--- src/rtl/phase_acc_pkg.sv ---
// Shared definitions for the phase accumulator (NCO front end).
//   SAW_W     : width of the sawtooth phase word handed to saw2sin
//   ACC_W_DEF : default accumulator width
//   ftw_t     : tuning-word type at the default accumulator width
package phase_acc_pkg;

  localparam int unsigned SAW_W     = 16;
  localparam int unsigned ACC_W_DEF = 32;

  typedef logic [ACC_W_DEF-1:0] ftw_t;

endpackage

--- src/rtl/ftw_shadow.sv ---
// Double-buffered frequency tuning word.
// A load lands in the shadow register and raises pend. The shadow moves
// into the active word only at a phase wrap or on sync.
//   i_clk, i_rst_n : clock, async active-low reset
//   i_wrap         : current step carries out of the accumulator
//   i_sync         : phase sync (commits pending word immediately)
//   i_load, i_ftw  : shadow load strobe and value
//   o_ftw_act      : tuning word in use by the accumulator
//   o_pend         : shadow loaded but not yet committed
module ftw_shadow #(
  parameter int unsigned ACC_W = 32
) (
  input  logic             i_clk,
  input  logic             i_rst_n,
  input  logic             i_wrap,
  input  logic             i_sync,
  input  logic             i_load,
  input  logic [ACC_W-1:0] i_ftw,
  output logic [ACC_W-1:0] o_ftw_act,
  output logic             o_pend
);

  logic [ACC_W-1:0] act_q, act_d;
  logic [ACC_W-1:0] shd_q, shd_d;
  logic             pend_q, pend_d;

  always_comb begin
    act_d  = act_q;
    shd_d  = shd_q;
    pend_d = pend_q;
    if (i_sync) begin
      if (i_load) begin
        // Sync with load bypasses the shadow entirely.
        act_d  = i_ftw;
        shd_d  = i_ftw;
        pend_d = 1'b0;
      end else if (pend_q) begin
        act_d  = shd_q;
        pend_d = 1'b0;
      end
    end else begin
      // Commit uses the pre-load shadow; a coincident load then re-arms pend.
      if (i_wrap && pend_q) begin
        act_d  = shd_q;
        pend_d = 1'b0;
      end
      if (i_load) begin
        shd_d  = i_ftw;
        pend_d = 1'b1;
      end
    end
  end

  always_ff @(posedge i_clk or negedge i_rst_n) begin
    if (!i_rst_n) begin
      act_q  <= '0;
      shd_q  <= '0;
      pend_q <= 1'b0;
    end else begin
      act_q  <= act_d;
      shd_q  <= shd_d;
      pend_q <= pend_d;
    end
  end

  assign o_ftw_act = act_q;
  assign o_pend    = pend_q;

endmodule

--- src/rtl/phase_acc.sv ---
// Phase accumulator producing the 16-bit sawtooth phase word for saw2sin.
//   i_clk, i_rst_n : clock, async active-low reset
//   i_en           : sample strobe, one accumulator step per high cycle
//   i_ftw          : new tuning word (unsigned)
//   i_ftw_load     : capture i_ftw into the shadow register
//   i_phase_off    : phase offset added to the output word every step
//   i_sync         : zero the accumulator, priority over i_en
//   o_saw          : registered phase word
//   o_valid        : o_saw updated this cycle
//   o_wrap         : this step carried out of the accumulator
//   o_pending      : shadow tuning word awaiting commit
module phase_acc
  import phase_acc_pkg::*;
#(
  parameter int unsigned ACC_W = ACC_W_DEF
) (
  input  logic             i_clk,
  input  logic             i_rst_n,
  input  logic             i_en,
  input  logic [ACC_W-1:0] i_ftw,
  input  logic             i_ftw_load,
  input  logic [SAW_W-1:0] i_phase_off,
  input  logic             i_sync,
  output logic [SAW_W-1:0] o_saw,
  output logic             o_valid,
  output logic             o_wrap,
  output logic             o_pending
);

  logic [ACC_W-1:0] acc_q;
  logic [ACC_W-1:0] acc_nx;
  logic             carry;
  logic [ACC_W-1:0] ftw_act;
  logic             pend;
  logic             step;
  logic [SAW_W-1:0] saw_nx;
  logic [SAW_W-1:0] saw_q;
  logic             valid_q;
  logic             wrap_q;

  assign step              = i_en & ~i_sync;
  assign {carry, acc_nx}   = {1'b0, acc_q} + {1'b0, ftw_act};
  assign saw_nx            = acc_nx[ACC_W-1 -: SAW_W] + i_phase_off;

  ftw_shadow #(
    .ACC_W (ACC_W)
  ) u_ftw_shadow (
    .i_clk     (i_clk),
    .i_rst_n   (i_rst_n),
    .i_wrap    (step & carry),
    .i_sync    (i_sync),
    .i_load    (i_ftw_load),
    .i_ftw     (i_ftw),
    .o_ftw_act (ftw_act),
    .o_pend    (pend)
  );

  always_ff @(posedge i_clk or negedge i_rst_n) begin
    if (!i_rst_n) begin
      acc_q   <= '0;
      saw_q   <= '0;
      valid_q <= 1'b0;
      wrap_q  <= 1'b0;
    end else if (i_sync) begin
      acc_q   <= '0;
      saw_q   <= i_phase_off;
      valid_q <= 1'b1;
      wrap_q  <= 1'b0;
    end else if (i_en) begin
      acc_q   <= acc_nx;
      saw_q   <= saw_nx;
      valid_q <= 1'b1;
      wrap_q  <= carry;
    end else begin
      valid_q <= 1'b0;
      wrap_q  <= 1'b0;
    end
  end

  assign o_saw     = saw_q;
  assign o_valid   = valid_q;
  assign o_wrap    = wrap_q;
  assign o_pending = pend;

endmodule

--- config.mk ---
export PLATFORM = asap7
export DESIGN_NAME = phase_acc
export DESIGN_NICKNAME = d
export VERILOG_FILES = /design/src/rtl/phase_acc_pkg.sv /design/src/rtl/ftw_shadow.sv /design/src/rtl/phase_acc.sv
export SDC_FILE = /design/constraint.sdc
export NUM_CORES = 1
export LEC_CHECK = 0
export CORE_MARGIN = 1.2
export CORE_UTILIZATION = 55
export CORNER = TC
export CTS_CLUSTER_SIZE = 10
export DETAILED_ROUTE_END_ITERATION = 6
export DONT_BUFFER_PORTS = 1
export GPL_ROUTABILITY_DRIVEN = 0
export GPL_TIMING_DRIVEN = 0
export PLACE_DENSITY = 0.73
export SLEW_MARGIN = 20
export SYNTH_ARGS = -nofsm -noshare
export SYNTH_HDL_FRONTEND = slang
export SYNTH_HIERARCHICAL = 1
export SYNTH_MINIMUM_KEEP_SIZE = 0
export SYNTH_SLANG_ARGS = --single-unit
--- constraint.sdc ---
# times in ps, capacitances in fF
create_clock -name i_clk -period 1175 [get_ports i_clk]
set_clock_uncertainty 15 [all_clocks]
set_input_delay 352.5 -clock i_clk [delete_from_list [all_inputs] [get_ports i_clk]]
set_output_delay 352.5 -clock i_clk [all_outputs]
set_load 0.5 [all_outputs]
==> reports/results.ini, run 1 <==
[global_routing]
grt_first_pass_wirelength_um=4549
grt_overflow=0
grt.total_usage_pct=10.21
grt_pass1_vias=9135
grt_max_degree=116

[clocking]
cts_setup_buffers=0
numCtsBuffers=17
root_buffer=BUFx4
cts_max_path_buffers=2
htreeDepth=4
cts_tree=done
cts_resized=0
cts.reportedPaths.clkPinSlew_ps=17
clk_latency_ps=86
cts_hold_buffers=0
clock_sinks=115

[sta]
rsz0062_at_grt=false
setup_tns_ps=0
final-setup-viol-count=0
hold_viol=0
max_freq_mhz=1539
fin_crit_ps=649.8
slew_headroom_pct=22.63
worst_slew_pin_slew_ps=247.6
report.final.slew_viol_count=0
hold-worst-slack_ps=46.16
fin_crit_sh_pct=55.30

[logic_synthesis]
ys_seq_area_share_pct=31.24
syn_area_per_cell_um2=0.1285
synth_area_leaders=DFFASRHQNx1 (31%), AO21x1 (7.6%), XNOR2x2 (5.4%), OA211x2 (5.2%), AOI21x1 (4.8%)
synth_top_area_share_pct=31.24
synth-seq-cells=115
netlist_instances=1086
yosys-top-cells-count=INVx1 (151), AO21x1 (122), DFFASRHQNx1 (115)
synth_area_leader_cell=DFFASRHQNx1
yosysUniqueCellTypes=48
ys.warnings.count=33
netlist_area_um2=139.5
async_flop_share_pct=100.0
synth.most_common_cell=INVx1
ys.flop_type=DFFASRHQNx1

[floorplan]
start_util_pct=56.12
die_h_um=18.33
die_w_um=18.33
num_io_pins=72
core_area_um2=248.6
die-area_um2=335.9
num_rows=58

[layout]
final.fill_count=1377
nets=1273
diodes=0
area_delta_synth_final_pct=10.16
drive_gt1_share_pct=32.33

[place]
place_hpwl_um=2243
io_buffers=0

[worst_setup_path]
crit_required_ps=1223
start_kind=flop
cp_common_cell=MAJx2
path_max_fanout=5
slowest_stage=DFFASRHQNx1
max_stage_delay_ps=64
crit_path_end_kind=flop
path_cells=INVx1, AND2x2, FAx1, INVx1, MAJx2, MAJx2, AOI21x1, OA211x2, XNOR2x2, NAND2x1, FAx1, MAJx2, MAJx2, MAJx2, MAJx2, AOI21x1, XNOR2x2, OAI22x1, AO22x1
crit_type=reg2reg
cp.arrival_ps=697

[route]
detail_route.wl_per_cell_um=2.108
highest_layer=M5
vias=10110
drtIter0Drc=215
firstDrtPassIters=4
m3_length_um=1398
vias_per_cell=7.506
m4_length_um=307
drc=0
drt_wl_total_um=2840
ant_nets=0
wl_m2_um=1076

[outcome]
status=completed

[job]
drv_cap=0

[power_and_ir_drop]
irDropWorstVdd_uv=2610
power_leakage_nw=104.7
power_density_nw_per_um2=5551

[min_path]
hp-class=reg2reg

[cell families (layout without fill, tap and decap cells)]
logic type                 after synthesis  in the layout  share of synthesized area, %
DFF                                    115            115                         31.24
xor gates and xnor gates                72             72                         8.391
adders and majority gates               28             28                         2.738
AOI/OAI and AO/OA                      392            392                         31.58
and+or+nand+nor                        269            269                         17.72
buffers and inverters                  208            240                         8.265
other                                    2            115                       0.06270
[per-stage QoR]
stage          instances  util (%)  worst slack, ps  cell area (um^2)  total power, mW
5_1_grt             1347     61.82            504.1             153.7           0.8857
4_1_cts             1347     61.82            522.7             153.7           0.8531
3_3_place_gp        1315     59.47            510.8             147.9           0.7169
2_1_floorplan       1199         -            522.2             144.5           0.6713
6_report            1347     61.82            525.2             153.7           0.8532
3_5_place_dp        1315     59.47            509.6             147.9           0.7222
[layout by cell type, fill, tap and decap left out, types with 7 or more instances in the layout]
master       Yosys  layout
BUFx2           39      39
OAI21x1         22      22
AND4x1           8       8
XNOR2x2         47      47
XOR2x2          14      14
AND2x2          65      65
AO22x1          27      27
TIEHIx1          2     115
AND3x1          38      38
OR2x2           20      20
OR3x1           24      24
NOR2x1          54      54
BUFx6f           9       9
DFFASRHQNx1    115     115
BUFx10           0      16
MAJx2           26      26
OA21x2          54      54
AO32x1          10      10
XNOR2x1         11      11
NAND2x1         37      37
AO21x1         122     122
AOI21x1         58      58
OA211x2         62      62
OR4x1            7       7
INVx1          151     151
[power breakdown]
group	leakage, nW	switching, mW	internal, mW
Sequential	19.8	0.0222	0.139
Combinational	77.8	0.281	0.281
Clock	7.10	0.0602	0.0697
[critical path: cells and delay by family (launching register included)]
family,cells,cell delay [ps]
fa+ha+maj,8,257
compound gates,5,116
xor+xnor,2,85
flops,1,64
simple gates,2,46
buf+inv,2,40
[cell type report]
cell class,instances,area [um^2],area share (%)
tie cells,115,5.030,3.273
clock buffers,18,3.543,2.305
inverters,154,6.794,4.420
multi-input cells,761,84.32,54.86
plain buffers,54,4.739,3.083
flip-flops and latches,115,43.59,28.36
well taps,116,3.383,2.201
clock inverters,14,2.304,1.499
[final timing paths]
kind                                                  startpoint                                     to  slack (ps)  cells past startpoint
min in group asynchronous                                i_rst_n                  o_saw[14]$_DFFE_PN0P_         228                      0
hold / removal                             o_saw[15]$_DFFE_PN0P_                  o_saw[15]$_DFFE_PN0P_          46                      1
setup / recovery           u_ftw_shadow/o_ftw_act[0]$_DFFE_PN0P_                   o_saw[8]$_DFFE_PN0P_         525                     19
setup reg to reg           u_ftw_shadow/o_ftw_act[0]$_DFFE_PN0P_                   o_saw[8]$_DFFE_PN0P_         525                     19
max in group asynchronous                                i_rst_n  u_ftw_shadow/o_ftw_act[8]$_DFFE_PN0P_         834                      0
hold reg to reg                            o_saw[15]$_DFFE_PN0P_                  o_saw[15]$_DFFE_PN0P_          46                      1
[layer usage]
metal  track usage [%]  up-vias
M1                   -     3877
M2               24.44     5632
M3               20.55      558
M4               2.760       44
M5               2.120        0
M6                   0        0
M7                   0        -
[registers in the layout, summed over array words and instances (netlist names)]
name and cells:
acc_q 32, o_saw 16, o_valid 1, o_wrap 1, u_ftw_shadow/o_ftw_act 32, u_ftw_shadow/o_pend 1
u_ftw_shadow/shd_q 32
No activity file was read; power rests on OpenSTA's default activity.
==> inputs of run 2 (changes only) <==
--- a/config.mk
+++ b/config.mk
@@ -5,6 +5,7 @@
 export SDC_FILE = /design/constraint.sdc
 export NUM_CORES = 1
 export LEC_CHECK = 0
+export ABC_AREA = 1
 export CORE_MARGIN = 1.2
 export CORE_UTILIZATION = 55
 export CORNER = TC
@@ -13,7 +14,7 @@
 export DONT_BUFFER_PORTS = 1
 export GPL_ROUTABILITY_DRIVEN = 0
 export GPL_TIMING_DRIVEN = 0
-export PLACE_DENSITY = 0.73
+export PLACE_DENSITY = 0.76
 export SLEW_MARGIN = 20
 export SYNTH_ARGS = -nofsm -noshare
 export SYNTH_HDL_FRONTEND = slang
==> constraint.sdc (replaced) <==
# times in ps, capacitances in fF
create_clock -name i_clk -period 570 [get_ports i_clk]
set_clock_uncertainty 15 [all_clocks]
set_input_delay 171 -clock i_clk [delete_from_list [all_inputs] [get_ports i_clk]]
set_output_delay 171 -clock i_clk [all_outputs]
set_load 0.5 [all_outputs]
==> reports/results.ini, run 2 <==
[outcome]
status=completed  ; unchanged

[sta]
final-setup-viol-count=0  ; unchanged
report.final.slew_viol_count=0  ; unchanged
slew_headroom_pct=5.496  ; was 22.63%
hold_viol=0  ; unchanged
hold-worst-slack_ps=46.45  ; was 46.16 ps
max_freq_mhz=1796  ; was 1539 MHz
fin_crit_ps=556.9  ; was 649.8 ps
worst_slew_pin_slew_ps=302.4  ; was 247.6 ps
fin_crit_sh_pct=97.70  ; was 55.30%

[power_and_ir_drop]
irDropWorstVdd_uv=3347  ; was 2610 uV
power_density_nw_per_um2=5962  ; was 5551 nW/um^2
power_leakage_nw=115.5  ; was 104.7 nW
finalPower_mw=1.004  ; was 853.2 uW

[route]
vias=10690  ; was 10110
ant_nets=0  ; unchanged
vias_per_cell=7.154  ; was 7.506
firstDrtPassIters=4  ; unchanged
drc=0  ; unchanged
detail_route.wl_per_cell_um=2.113  ; was 2.108 um
drt_wl_total_um=3157  ; was 2840 um
drtIter0Drc=161  ; was 215

[logic_synthesis]
synthSimpleGateAreaFrac_pct=23.01  ; was 17.72%
yosys-top-cells-count=INVx1 (197), AOI21x1 (169), OAI21x1 (149)  ; was INVx1 (151), AO21x1 (122), DFFASRHQNx1 (115)
async_flop_share_pct=100.0  ; unchanged
synth-seq-cells=115  ; unchanged
syn_area_per_cell_um2=0.1260  ; was 0.1285 um^2
ys.flop_type=DFFASRHQNx1  ; unchanged
netlist_area_um2=152.7  ; was 139.5 um^2
ys.warnings.count=33  ; unchanged
synth_area_leaders=DFFASRHQNx1 (29%), AOI21x1 (13%), OAI21x1 (11%), NOR2x1 (6.9%), NAND2x1 (6.1%)  ; was DFFASRHQNx1 (31%), AO21x1 (7.6%), XNOR2x2 (5.4%), OA211x2 (5.2%), AOI21x1 (4.8%)
ys_seq_area_share_pct=28.56  ; was 31.24%
synth.most_common_cell=INVx1  ; unchanged
synth_area_leader_cell=DFFASRHQNx1  ; unchanged
synth_compound_area_share_pct=32.83  ; was 31.58%
synth_comb_area_leader=compound AO/OA/AOI/OAI gates  ; unchanged
synth_fa_ha_area_share_pct=0.3534  ; was 2.738%
yosysUniqueCellTypes=39  ; was 48
netlist_instances=1212  ; was 1086
synth_top_area_share_pct=28.56  ; was 31.24%
synth-xor-area-share_pct=6.456  ; was 8.391%

[worst_setup_path]
crit_path_end_kind=flop  ; unchanged
crit_required_ps=619  ; was 1223 ps
path_max_fanout=5  ; unchanged
rrSetupSlack_ps=13  ; was 525 ps
crit_type=reg2reg  ; unchanged
reg2reg_from=u_ftw_shadow/o_ftw_act[0]$_DFFE_PN0P_  ; unchanged
r2r_cells=20  ; was 19
cp.arrival_ps=605  ; was 697 ps
reg2reg_to=u_ftw_shadow/o_ftw_act[9]$_DFFE_PN0P_  ; was o_saw[8]$_DFFE_PN0P_
start_kind=flop  ; unchanged

[global_routing]
grt_overflow=0  ; unchanged
grt_max_degree=116  ; unchanged
grt_first_pass_wirelength_um=5032  ; was 4549 um
grt_pass1_vias=9921  ; was 9135
grt.total_usage_pct=10.83  ; was 10.21%

[layout]
nets=1414  ; was 1273
mostFrequentLayoutCells=INVx1 (195), AOI21x1 (169), OAI21x1 (149), NOR2x1 (120)  ; was INVx1 (151), AO21x1 (122), DFFASRHQNx1 (115), TIEHIx1 (115), AND2x2 (65)
diodes=0  ; unchanged
drive_gt1_share_pct=17.86  ; was 32.33%
area_delta_synth_final_pct=10.34  ; was 10.16%
fin_cells=1494  ; was 1347
layout_commonest_cell=INVx1  ; unchanged
final.fill_count=1428  ; was 1377

[floorplan]
die-area_um2=363.3  ; was 335.9 um^2
num_rows=61  ; was 58
core_area_um2=273.0  ; was 248.6 um^2
die_w_um=19.06  ; was 18.33 um
die_h_um=19.06  ; was 18.33 um
start_util_pct=55.91  ; was 56.12%
num_io_pins=72  ; unchanged

[clocking]
htreeDepth=4  ; unchanged
cts_tree=done  ; unchanged
cts_hold_buffers=0  ; unchanged
cts.reportedPaths.clkPinSlew_ps=17  ; about the same
root_buffer=BUFx4  ; unchanged
clk_latency_ps=85  ; was 86 ps
numCtsBuffers=17  ; unchanged
clock_sinks=115  ; unchanged
cts_max_path_buffers=2  ; unchanged

[place]
place_inst=1447  ; was 1315
place_hpwl_um=2586  ; was 2243 um
io_buffers=0  ; unchanged

[job]
drv_cap=0  ; unchanged

[min_path]
hp-class=in2async  ; was reg2reg

## run 2: routing by layer
| metal | up-vias | track usage (%) | wire, um |
|---|---|---|---|
| M6 | 0 | 0 | 0 |
| M4 | 57 | 2.592 | 322 |
| M5 | 0 | 2.509 | 77 |
| M3 | 530 | 22.94 | 1627 |
| M2 | 5985 | 24.63 | 1129 |
| M7 | - | 0 | 0 |
| M1 | 4116 | - | - |
## run 2: worst max-delay path by stage
stage,from,to,slack [ps]
after floorplan,u_ftw_shadow/o_ftw_act[0]$_DFFE_PN0P_,u_ftw_shadow/o_ftw_act[1]$_DFFE_PN0P_,28
after global placement,u_ftw_shadow/o_ftw_act[0]$_DFFE_PN0P_,u_ftw_shadow/o_ftw_act[29]$_DFFE_PN0P_,-31
after detailed placement,u_ftw_shadow/o_ftw_act[0]$_DFFE_PN0P_,u_ftw_shadow/o_ftw_act[3]$_DFFE_PN0P_,-35
after CTS,u_ftw_shadow/o_ftw_act[0]$_DFFE_PN0P_,u_ftw_shadow/o_ftw_act[25]$_DFFE_PN0P_,-3
after global routing,u_ftw_shadow/o_ftw_act[0]$_DFFE_PN0P_,u_ftw_shadow/o_ftw_act[10]$_DFFE_PN0P_,-3
final,u_ftw_shadow/o_ftw_act[0]$_DFFE_PN0P_,u_ftw_shadow/o_ftw_act[9]$_DFFE_PN0P_,13
## run 2: area by class of cell
| class | count | area (um^2) | share of cell area, % |
|---|---|---|---|
| Tap cell | 122 | 3.558 | 2.112 |
| Tie cell | 115 | 5.030 | 2.986 |
| Buffer | 38 | 3.922 | 2.328 |
| Multi-Input combinational cell | 843 | 95.70 | 56.81 |
| Inverter | 214 | 9.667 | 5.738 |
| Sequential cell | 115 | 43.59 | 25.88 |
| Clock buffer | 18 | 3.543 | 2.103 |
| Clock inverter | 14 | 2.129 | 1.264 |
| Timing Repair Buffer | 15 | 1.312 | 0.7790 |
## run 2: where the power goes
| group | internal, mW | switching [mW] | total (mW) | leakage, nW |
|---|---|---|---|---|
| clock | 0.144 | 0.130 | 0.274 | 7.15 |
| sequential | 0.225 | 0.0216 | 0.246 | 18.9 |
| combinational | 0.179 | 0.305 | 0.484 | 89.5 |
| total | 0.548 | 0.456 | 1.00 | 116 |
## run 2: repair_timing
action                                  in CTS  in global routing
setup buffers                                3                 11
pin swaps                                    3                 10
gates cloned                                 0                  1
endpoints found under the setup margin      30                 33
gates resized for setup                      6                  7
## run 2: per-stage QoR
stage	worst slack [ps]	setup TNS, ps	area [um^2]	utilization (%)
after floorplan	28.06	0	157.6	-
after global placement	-30.95	-881.0	161.2	59.03
after detailed placement	-34.80	-960.3	161.2	59.03
after CTS	-2.825	-48.90	167.2	61.25
after global routing	-2.527	-25.44	168.5	61.70
final	13.10	0	168.5	61.70
## run 2: critical path, cell delays in order (launching register included)
cell,delay (ps)
DFFASRHQNx1,59
INVx2,17
NAND2x2,16
INVx1,14
FAx1,34
INVx1,23
NAND2x1,21
AOI21x1,22
NAND2x2,23
AOI21x1,28
NAND2x1,22
AND2x2,24
INVx1,8
AO21x1,20
OA21x2,20
AO21x1,22
OA211x2,43
AOI21x1,36
BUFx3,36
OAI21x1,14
OAI21x1,11
## run 2: cells by family (layout without fill, tap and decap cells)
group                    count (synthesis)  after routing
adder cells (fa/ha/maj)                  3              3
AND/OR/NAND/NOR                        341            341
AO/OA/AOI/OAI                          438            438
other                                    2            115
XOR/XNOR                                61             61
flip-flops                             115            115
buffers and inverters                  252            299
